===== config.mk =====
export PLATFORM = asap7
export DESIGN_NAME = sm_sub_pipe
export DESIGN_NICKNAME = d
export VERILOG_FILES = /design/src/rtl/sm_sub_pipe.sv
export SDC_FILE = /design/constraint.sdc
export NUM_CORES = 1
export LEC_CHECK = 0
export ABC_AREA = 1
export CELL_PAD_IN_SITES_DETAIL_PLACEMENT = 0
export CELL_PAD_IN_SITES_GLOBAL_PLACEMENT = 2
export CORE_UTILIZATION = 43
export CORNER = BC
export DETAILED_ROUTE_END_ITERATION = 16
export DONT_BUFFER_PORTS = 1
export PLACE_DENSITY = 0.88
export SYNTH_ARGS = -nofsm -noshare
export SYNTH_HDL_FRONTEND = slang
export SYNTH_SLANG_ARGS = --single-unit

===== constraint.sdc =====
# times in ps, capacitances in fF
create_clock -name clk -period 615 [get_ports clk]
set_input_delay 92.25 -clock clk [delete_from_list [all_inputs] [get_ports clk]]
set_output_delay 92.25 -clock clk [all_outputs]
set_load 0.5 [all_outputs]

===== src/rtl/sm_sub_pipe.sv =====
// sm_sub_pipe: two-stage pipelined sign-magnitude subtractor, diff = a - b.
// Operands and result are {sign, magnitude[numwidth-1:0]}; sign 1 = negative.
// Valid/ready on both sides, one result per cycle, synchronous active-low reset.
// Build option: define SM_SUB_SAT_EN to saturate the magnitude on same-sign
// overflow; otherwise the magnitude wraps. ovf is raised in both builds.
module sm_sub_pipe #(
  parameter int numwidth = 16
) (
  input  logic                clk,
  input  logic                rst_n,
  input  logic                in_valid,
  output logic                in_ready,
  input  logic [numwidth:0]   a,
  input  logic [numwidth:0]   b,
  output logic                out_valid,
  input  logic                out_ready,
  output logic [numwidth:0]   diff,
  output logic                ovf,
  output logic                busy
);

  logic                w_s1_adv;
  logic                w_s2_adv;
  logic                w_s_eff_b;
  logic [numwidth:0]   w_sum;
  logic [numwidth-1:0] w_mag;
  logic                w_sign;
  logic                w_ovf;

  logic                r_s1_valid;
  logic                r_s1_sa;
  logic                r_s1_sb;
  logic                r_s1_eqs;
  logic                r_s1_agt;
  logic [numwidth-1:0] r_s1_ma;
  logic [numwidth-1:0] r_s1_mb;

  logic                r_s2_valid;
  logic [numwidth:0]   r_diff;
  logic                r_ovf;

  // A stage may advance when it is empty or the stage after it is moving.
  assign w_s2_adv  = !r_s2_valid | out_ready;
  assign w_s1_adv  = !r_s1_valid | w_s2_adv;
  assign in_ready  = rst_n & w_s1_adv;

  assign out_valid = r_s2_valid;
  assign diff      = r_diff;
  assign ovf       = r_ovf;
  assign busy      = r_s1_valid | r_s2_valid;

  // Subtraction is addition of b with its sign flipped.
  assign w_s_eff_b = ~b[numwidth];

  // Stage 1: capture signs, magnitudes, sign-equality and magnitude compare.
  always_ff @(posedge clk) begin
    if (!rst_n) begin
      r_s1_valid <= 1'b0;
      r_s1_sa    <= 1'b0;
      r_s1_sb    <= 1'b0;
      r_s1_eqs   <= 1'b0;
      r_s1_agt   <= 1'b0;
      r_s1_ma    <= '0;
      r_s1_mb    <= '0;
    end else if (w_s1_adv) begin
      r_s1_valid <= in_valid;
      if (in_valid) begin
        r_s1_sa  <= a[numwidth];
        r_s1_sb  <= w_s_eff_b;
        r_s1_eqs <= (a[numwidth] == w_s_eff_b);
        r_s1_agt <= (a[numwidth-1:0] > b[numwidth-1:0]);
        r_s1_ma  <= a[numwidth-1:0];
        r_s1_mb  <= b[numwidth-1:0];
      end
    end
  end

  assign w_sum = {1'b0, r_s1_ma} + {1'b0, r_s1_mb};

  // Stage 2 datapath: add or subtract magnitudes, then force zero positive.
  always_comb begin
    w_mag  = '0;
    w_sign = 1'b0;
    w_ovf  = 1'b0;
    if (r_s1_eqs) begin
      w_sign = r_s1_sa;
      w_ovf  = w_sum[numwidth];
`ifdef SM_SUB_SAT_EN
      w_mag  = w_sum[numwidth] ? '1 : w_sum[numwidth-1:0];
`else
      w_mag  = w_sum[numwidth-1:0];
`endif
    end else if (r_s1_agt) begin
      w_mag  = r_s1_ma - r_s1_mb;
      w_sign = r_s1_sa;
    end else begin
      // Equal magnitudes also land here and give zero.
      w_mag  = r_s1_mb - r_s1_ma;
      w_sign = r_s1_sb;
    end
    if (w_mag == '0) begin
      w_sign = 1'b0;
    end
  end

  // Stage 2 register: holds the result steady while downstream stalls.
  always_ff @(posedge clk) begin
    if (!rst_n) begin
      r_s2_valid <= 1'b0;
      r_diff     <= '0;
      r_ovf      <= 1'b0;
    end else if (w_s2_adv) begin
      r_s2_valid <= r_s1_valid;
      if (r_s1_valid) begin
        r_diff <= {w_sign, w_mag};
        r_ovf  <= w_ovf;
      end
    end
  end

endmodule


==> out/qor.txt, run 1 <==
Status - finished, final reports clean
Clk pwr share - 18.3%
CP Data Arrival Time - 410 ps
Final min period - 374.3 ps
Clk_skew - 2.684 ps
Die Y - 16.09 um
Yosys warns - 1
Hold Path Class - primary input to register
Final WL - 1763 um
Fraction of layout cells with a size suffix above 1 - 21.54%
FF+latch count, synth - 56
Sink Count - 56
Sw power - 0.0002124 W
Routed length on M4 - 124 um
Critical Path, Cell by Cell - INVx3 -> NOR2x1 -> INVx1 -> AOI21x1 -> NOR2x2 -> NOR2x1 -> NOR2x1 -> XOR2x1 -> OAI21x1 -> NOR2x1 -> NAND2x1 -> OAI21x1 -> AOI21x1
CP bufs+invs - 2
Top fanout value on the critical path - 19
Worst slew margin - 38.06%
Most frequent cells in the layout - INVx1, NAND2x1, NOR2x1, OA21x2, AOI21x1
First-pass GRT wire length - 2838 um
CTS Buffer Depth - 2
Final period util - 60.87%
Vias in the first global route - 5819
Delay-heaviest family, CP - flip-flops
Clock latency on the worst-skew pair - 46 ps
Post-CTS setup repair buffer count - 0
Post-CTS Hold Fix Bufs - 0
Fillers - 1059
Pre-antenna DRT Iters - 3
Die ar. - 258.9 um^2
RSZ-0062 raised after global routing - no
Final Instance Count excl. Fillers - 882
Area Overhead vs Synth - 2.476%
Worst path max stage delay - 109 ps
Cts repair resizes - 0
Drt first-iter violations - 84
Mapped Cells - 797
Commonest non-fill, non-tap cell in the layout - INVx1
Leakage - 52.72 nW
Peak supply drop - 1665 uV
Critical Path RT - 651 ps
Mean post-synth cell area - 0.1071 um^2
Die X - 16.09 um
Syn Nets - 838
Wire length per cell - 1.999 um
Most frequent CP cell - NOR2x1
Root Buffer - BUFx4
Slew Limit Fails - 0
Reg power frac - 32.4%
Inst Count DP - 874
# DRC - 0
Post-Syn Area - 85.37 um^2
Final setup vio count - 0
Clock H-tree levels - 2
Post-synthesis sequential area ratio - 19.13%
Total CTS buffers - 5
Gate power share - 49.4%
Nets - 820
TritonCTS clock tree - built
Worst-path clk slew - 23 ps
Final Wtd Congestion - 0.5828
Initial Util - 44.16%
Yosys cell types - 36
Largest net degree at the start of global routing - 46
Vias - 6086
M3 routed WL - 824 um
Input/output buffers - 0
Pwr/cell area - 5786 nW/um^2
Overall Global Routing Usage - 8.426%
Core area - 193.3 um^2
Power Internal - 0.0002938 W
M2 Wirelength - 765 um
Worst setup SP type - register
Crit Path Category - register to register
Post-route ant nets - 0
Antenna Cells - 0
Worst-margin pin slew - 198.2 ps
Row count - 51
Post-DP HPWL - 1521 um
I/O pin cnt - 59
Fmax - 2.671 GHz
TNS Setup - 0 ps
Final hold vios - 0
Slowest CP cell - DFFHQNx1
Max_cap viols - 0
Worst setup EP type - register
Remaining global-route overflow - 0
Via density - 6.900
Net switching fraction of the power - 41.96%
==> cell usage after synthesis, drive strengths merged <==
| cell | number | area [um^2] |
|---|---|---|
| OR4 | 1 | 0.1021 |
| OA22 | 3 | 0.4374 |
| AND3 | 9 | 0.7873 |
| BUF | 25 | 1.997 |
| INV | 132 | 5.876 |
| OAI22 | 1 | 0.1458 |
| AOI21 | 72 | 8.398 |
| OR2 | 8 | 0.6998 |
| XNOR2 | 9 | 1.443 |
| AO21 | 33 | 2.887 |
| OR3 | 4 | 0.3499 |
| AOI22 | 5 | 0.7290 |
| AND4 | 3 | 0.3062 |
| NAND2 | 114 | 10.21 |
| AOI221 | 2 | 0.4082 |
| MAJ | 3 | 0.3937 |
| AO22 | 2 | 0.2624 |
| OA21 | 83 | 8.471 |
| DFFHQN | 56 | 16.33 |
| OAI21 | 68 | 7.932 |
| AND2 | 16 | 1.400 |
| XOR2 | 17 | 2.741 |
| FA | 3 | 0.6124 |
| NOR3 | 3 | 0.4811 |
| NAND3 | 7 | 1.123 |
| OA211 | 11 | 1.283 |
| NOR2 | 106 | 9.390 |
| AOI211 | 1 | 0.1750 |
==> metrics by stage <==
step                hold WS (ps)  worst slack (ps)  power [W]  utilization (%)  area (um^2)
floorplan                  44.07             327.1  0.0003992                -        85.37
global route               43.42             225.5  0.0005257            45.25        87.48
global placement           45.43             219.2  0.0004171            44.66        86.34
finish                     46.09             240.7  0.0005062            45.25        87.48
detailed placement         45.96             217.1  0.0004194            44.66        86.34
CTS                        43.13             239.4  0.0005092            45.25        87.48
==> state kept, by name, indices dropped and copies added (netlist names) <==
signal      flops
diff           17
out_valid       1
ovf             1
r_s1_agt        1
r_s1_eqs        1
r_s1_ma        16
r_s1_mb        16
r_s1_sa         1
r_s1_sb         1
r_s1_valid      1
==> worst reg2reg max path: stages, from the launching register on <==
cell	delay [ps]
DFFHQNx1	109
INVx3	55
NOR2x1	51
INVx1	23
AOI21x1	22
NOR2x2	14
NOR2x1	10
NOR2x1	12
XOR2x1	22
OAI21x1	9
NOR2x1	9
NAND2x1	11
OAI21x1	8
AOI21x1	9
==> layer usage <==
layer | share of wire, % | global-route usage (%)
M3 | 47 | 16.33
M7 | 0 | 0
M5 | 2.8 | 1.985
M2 | 43 | 20.11
M4 | 7.0 | 2.470
M6 | 0 | 0
==> power groups by stage <==
stage	registers, W	clock network (W)	logic, W
after floorplan	0.000164	0	0.000236
after global placement	0.000169	0	0.000248
after detailed placement	0.000169	0	0.000250
after CTS	0.000164	0.0000947	0.000251
after global routing	0.000165	0.0000985	0.000262
final	0.000164	0.0000924	0.000250
==> area by class of cell <==
| cell class | count | area, um^2 | area share, % |
|---|---|---|---|
| sequential | 56 | 16.33 | 18.67 |
| inverter | 132 | 5.876 | 6.717 |
| multi-input combinational | 584 | 61.16 | 69.92 |
| clock buffer | 8 | 1.137 | 1.300 |
| tap | 102 | 2.974 | 3.400 |
==> worst paths after layout <==
kind / start / endpoint / slack [ps] / cells after the start
worst max register to register: r_s1_eqs$_SDFFE_PN0P_ / diff[16]$_SDFFE_PN0P_ / 241 / 13
worst min-delay path: rst_n / out_valid$_SDFFE_PN0P_ / 46 / 1
worst max-delay path: r_s1_eqs$_SDFFE_PN0P_ / diff[16]$_SDFFE_PN0P_ / 241 / 13
worst min register to register: diff[5]$_SDFFE_PN0P_ / diff[5]$_SDFFE_PN0P_ / 46 / 2
==> logic make-up after synthesis <==
logic type,after synthesis,share of synthesized area [%]
and+or+nand+nor,271,29.10
buffers and inverters,157,9.223
AOI/OAI and AO/OA,281,36.46
adders and majority gates,6,1.178
xor gates and xnor gates,26,4.902
DFF,56,19.13
(Power assumes the default switching activity.)
==> run 2: changes to the inputs <==
Settings changed: ABC_AREA 1 to 0, CORE_UTILIZATION 43 to 37, PLACE_DENSITY 0.88 to 0.79.
Clock period 615 ps to 320 ps, I/O delays scaled along.
==> run 2 against run 1 <==
  * Flip-flop and latch count unchanged
  * Synthesized cell count shrank 19%
  * Synthesized area down 11%
  * Clock-buffer cell count decreased by 2
  * Non-clock buffer count rose by 34
  * Global-route usage is 0.52 points lower
==> out/qor.txt, run 2 <==
Post-Syn Area - 76.01 um^2
Via density - 7.746
Most frequent cells in the layout - OA211x2, INVx1, DFFHQNx1, NAND2x1, AO21x1
Clk pwr share - 18.0%
Vias - 5848
Count leader, synth - OA211x2
Post-synth top cells - OA211x2, INVx1, DFFHQNx1, NAND2x1, AO21x1
Clk_skew - 3.989 ps
Dominant synthesized flop cell - DFFHQNx1
# DRC - 0
Worst setup SP type - register
Routed length on M4 - 144 um
TritonCTS clock tree - built
Post-DP HPWL - 1396 um
Post-route ant nets - 0
Gate power share - 47.7%
Initial Util - 37.97%
Final Wtd Congestion - 0.5666
M2 Wirelength - 778 um
Sink Count - 56
Final min period - 309.2 ps
Max_cap viols - 0
Yosys cell types - 41
Cts repair resizes - 0
Wire length per cell - 2.319 um
Vias in the first global route - 5314
Fmax - 3.234 GHz
First-pass GRT wire length - 2719 um
Syn Nets - 690
Total CTS buffers - 5
Nets - 691
Top sig layer - M5
Commonest non-fill, non-tap cell in the layout - OA211x2
Final hold vios - 0
Sw power - 0.0003194 W
Top fanout value on the critical path - 5
Peak supply drop - 2902 uV
Clock latency on the worst-skew pair - 48 ps
Main area contributors after synthesis - DFFHQNx1, OA211x2, NAND2x1
Reg power frac - 34.3%
M3 routed WL - 782 um
Area Overhead vs Synth - 5.044%
Fraction of layout cells with a size suffix above 1 - 44.85%
Mean post-synth cell area - 0.1171 um^2
Largest register FFs - 17
Row count - 52
Yosys warns - 1
Mapped Cells - 649
Pwr/cell area - 11230 nW/um^2
Utilization after layout - 39.89%
Worst slew margin - 62.68%
Post-synth top area cell - DFFHQNx1
Final setup vio count - 0
Power Internal - 0.0005773 W
CP Data Arrival Time - 357 ps
CTS Buffer Depth - 2
Status - finished, final reports clean
Largest net degree at the start of global routing - 57
Fillers - 1036
TNS Setup - 0 ps
Final WL - 1751 um
Drt first-iter violations - 139
Overall Global Routing Usage - 7.907%
Crit Path Category - register to register
Antenna Cells - 0
RSZ-0062 raised after global routing - no
Worst-margin pin slew - 119.4 ps
Post-synthesis sequential area ratio - 21.48%
I/O pin cnt - 59
Input/output buffers - 0
Yosys top cell area share - 21.48%
Die X - 16.33 um
Die ar. - 266.7 um^2
Critical Path RT - 368 ps
Leakage - 52.54 nW
Final Power - 0.0008967 W
Asr flop ratio synth - 0%
Hold Path Class - primary input to register
Clock H-tree levels - 2
Core area - 200.2 um^2
Root Buffer - BUFx4
Pre-antenna DRT Iters - 3
Worst setup EP type - register
Net switching fraction of the power - 35.62%
Remaining global-route overflow - 0
FF+latch count, synth - 56
Final period util - 96.62%
Worst-path clk slew - 28 ps
Slew Limit Fails - 0
Die Y - 16.33 um
run 2: cell count changes after synthesis, sizes merged, moves of 27 or more:
cell and delta:
OAI21 -61, OA211 +75, NOR2 -96, AOI21 -65, INV -54, NAND2 -59, AND2 +27, OA21 -61
run 2: final cells by class:
| cell class | count | area [um^2] | area share, % |
|---|---|---|---|
| clock buffer | 6 | 0.7436 | 0.9313 |
| clock inverter | 2 | 0.2187 | 0.2739 |
| inverter | 78 | 3.412 | 4.273 |
| multi-input combinational | 475 | 53.03 | 66.42 |
| sequential | 56 | 16.33 | 20.45 |
| tap | 104 | 3.033 | 3.798 |
| timing repair buffer | 34 | 3.076 | 3.853 |
run 2: power by group through the flow:
stage	clock, W	combinational [W]	sequential [W]
6_report	0.000162	0.000428	0.000307
5_1_grt	0.000171	0.000447	0.000309
4_1_cts	0.000165	0.000428	0.000307
3_5_place_dp	0	0.000427	0.000317
3_3_place_gp	0	0.000425	0.000317
2_1_floorplan	0	0.000384	0.000316
run 2: timing repair:
| action | CTS | global route |
|---|---|---|
| endpoints found under the hold margin | 2 | 0 |
| endpoints found under the setup margin | 0 | 1 |
| hold buffers | 1 | 0 |
| setup buffers | 0 | 1 |
run 2: worst max-delay path, cell delays in order, from the launching register on:
cell and delay [ps]:
DFFHQNx1 49, INVx1 14, AND2x2 21, FAx1 26
OAI21x1 17, AO221x1 29, AOI22x1 19, AO21x1 19
XOR2x2 20, OR4x1 26, OR5x1 34, OA31x2 18
OA21x2 16
run 2: kinds of logic after synthesis:
family	Yosys count	synth area share [%]
AOI/OAI and AO/OA	236	36.37
and+or+nand+nor	177	21.01
buffers and inverters	118	8.747
DFF	56	21.48
adders and majority gates	27	4.949
xor gates and xnor gates	35	7.443
run 2: per-layer routing:
layer  track usage [%]  vias up
M1                   -     2305
M2               20.23     3210
M3               14.56      301
M4               1.779       32
M5               1.938        0
M6                   0        0
M7                   0        -
run 2: path summary, 6_finish.rpt:
path | to | cells past startpoint | slack [ps] | start
max reg2reg | diff[16]$_SDFFE_PN0P_ | 12 | 11 | r_s1_ma[0]$_SDFFE_PN0P_
min reg2reg | diff[0]$_SDFFE_PN0P_ | 2 | 53 | diff[0]$_SDFFE_PN0P_
min | r_s1_mb[13]$_SDFFE_PN0P_ | 1 | 6 | b[13]
max | diff[16]$_SDFFE_PN0P_ | 12 | 11 | r_s1_ma[0]$_SDFFE_PN0P_
run 2: stage by stage:
stage	area (um^2)	hold slack, ps	setup WS [ps]	instances
final	79.84	5.902	10.81	755
after global routing	79.84	4.026	2.726	755
after CTS	79.75	5.093	8.708	754
after detailed placement	78.72	51.61	7.467	745
after global placement	78.72	52.14	12.30	745
after floorplan	76.01	50.59	3.268	649
==> run 3: changes to the inputs <==
Settings changed: CORE_ASPECT_RATIO from default to 1.2, SLEW_MARGIN from default to 10.
==> run 3 against run 2 <==
  * Wire length is 1.4% lower
  * Flip-flop and latch count stayed put
  * Die area hardly changed
  * Largest power group unchanged
  * Highest routed layer unchanged
==> out/qor.txt, run 3 (synthesis gave the netlist of run 2 again) <==
Sink Count - 56
Worst slew margin - 48.65%
M3 GRT Util - 15.13%
Final min period - 313.6 ps
Remaining global-route overflow - 0
Overall Global Routing Usage - 7.731%
Fillers - 1024
Multi-input logic area - 53.03 um^2
Status - finished, final reports clean
Nets - 689
Final Instance Count excl. Fillers - 763
CP Data Arrival Time - 362 ps
I/O pin cnt - 59
Final hold vios - 0
Core area - 200.3 um^2
Final WL - 1727 um
Top fanout value on the critical path - 4
M2 Track Usage GR - 18.60%
Final Power - 0.0008962 W
TNS Setup - 0 ps
Peak supply drop - 2819 uV
Crit Path Category - register to register
First-pass GRT wire length - 2697 um
Vias - 5834
Fraction of layout cells with a size suffix above 1 - 44.84%
Min-delay src - rst_n
GRT busiest layer - M2
M4 Use GR - 2.251%
Worst-margin pin slew - 164.3 ps
Slew Limit Fails - 0
Vias in the first global route - 5278
Largest net degree at the start of global routing - 58
Most frequent cells in the layout - OA211x2, INVx1, DFFHQNx1, NAND2x1, AO21x1
Clk_skew - 4.006 ps
Max_cap viols - 0
Worst setup EP type - register
Largest register FFs - 17
Worst-path clk slew - 25 ps
Initial Util - 37.95%
CTS Buffer Depth - 2
Clock latency on the worst-skew pair - 48 ps
Final Wtd Congestion - 0.5919
Wire length per cell - 2.263 um
Critical path origin - r_s1_mb[0]$_SDFFE_PN0P_
RSZ-0062 raised after global routing - no
Die Y - 17.70 um
TritonCTS clock tree - built
Final period util - 97.99%
Pwr/cell area - 11200 nW/um^2
Worst setup SP type - register
Utilization after layout - 39.97%
Register-to-register setup slack - 6 ps
Hold Path Class - primary input to register
Row count - 57
Leakage - 52.52 nW
# DRC - 0
Die ar. - 267.0 um^2
Critical Path RT - 368 ps
Inst Count DP - 754
Post-route ant nets - 0
Worst hold margin - 5.989 ps
Antenna Cells - 0
Fmax - 3.189 GHz
Commonest non-fill, non-tap cell in the layout - OA211x2
Post-DP HPWL - 1388 um
Final setup vio count - 0
Via density - 7.646
Die X - 15.08 um
Total CTS buffers - 5
Area Overhead vs Synth - 5.313%
Sequential cell area - 16.33 um^2
Drt first-iter violations - 174
Clock H-tree levels - 2
Root Buffer - BUFx4
Pre-antenna DRT Iters - 4
R2R Path Start - r_s1_mb[0]$_SDFFE_PN0P_
Input/output buffers - 0
-- run 3: layout make-up --
cell class | count | area share [%]
timing repair buffer | 32 | 3.716
inverter | 78 | 4.281
multi-input combinational | 475 | 66.25
sequential | 56 | 20.40
clock buffer | 6 | 0.9290
clock inverter | 2 | 0.2732
tap | 114 | 4.153
-- run 3: metal layers --
metal  wire (um)  share of wire (%)  vias to the layer above
M4           137                7.9                       33
M1             -                  -                     2300
M6             0                  0                        0
M7             0                  0                        -
M3           819                 47                      290
M2           729                 42                     3211
M5            40                2.3                        0
-- run 3: report_power, final --
group	internal [W]	leakage [nW]	total [W]	switching [W]
registers	0.000286	9.00	0.000308	0.0000214
logic	0.000226	42.7	0.000427	0.000201
clock network	0.0000650	0.788	0.000161	0.0000963
-- run 3: final timing paths --
path | end | cells after the start
max | diff[16]$_SDFFE_PN0P_ | 12
min | r_s1_valid$_SDFFE_PN0P_ | 1
max reg2reg | diff[16]$_SDFFE_PN0P_ | 12
min reg2reg | diff[0]$_SDFFE_PN0P_ | 2
-- run 3: what timing repair did --
action / CTS / global route
setup endpoints to repair: 0 / 1
hold buffers: 0 / 0
resized for setup: 0 / 1
setup buffers: 0 / 1
-- run 3: stage by stage --
stage | setup slack, ps | instance area (um^2)
4_1_cts | 8.903 | 79.94
3_3_place_gp | 10.43 | 78.98
6_report | 6.417 | 80.04
5_1_grt | 0.1625 | 80.04
2_1_floorplan | 3.268 | 76.01
3_5_place_dp | 6.654 | 78.98
-- run 3: worst max-delay path: stages, from the launching register on --
cell and delay (ps):
DFFHQNx1 49, BUFx3 19, AND2x2 17, FAx1 28, OAI21x1 17, AO221x1 29, AOI22x1 19, AO21x1 19
XOR2x2 21, OR4x1 26, OR5x1 35, OA31x2 18, OA21x2 16
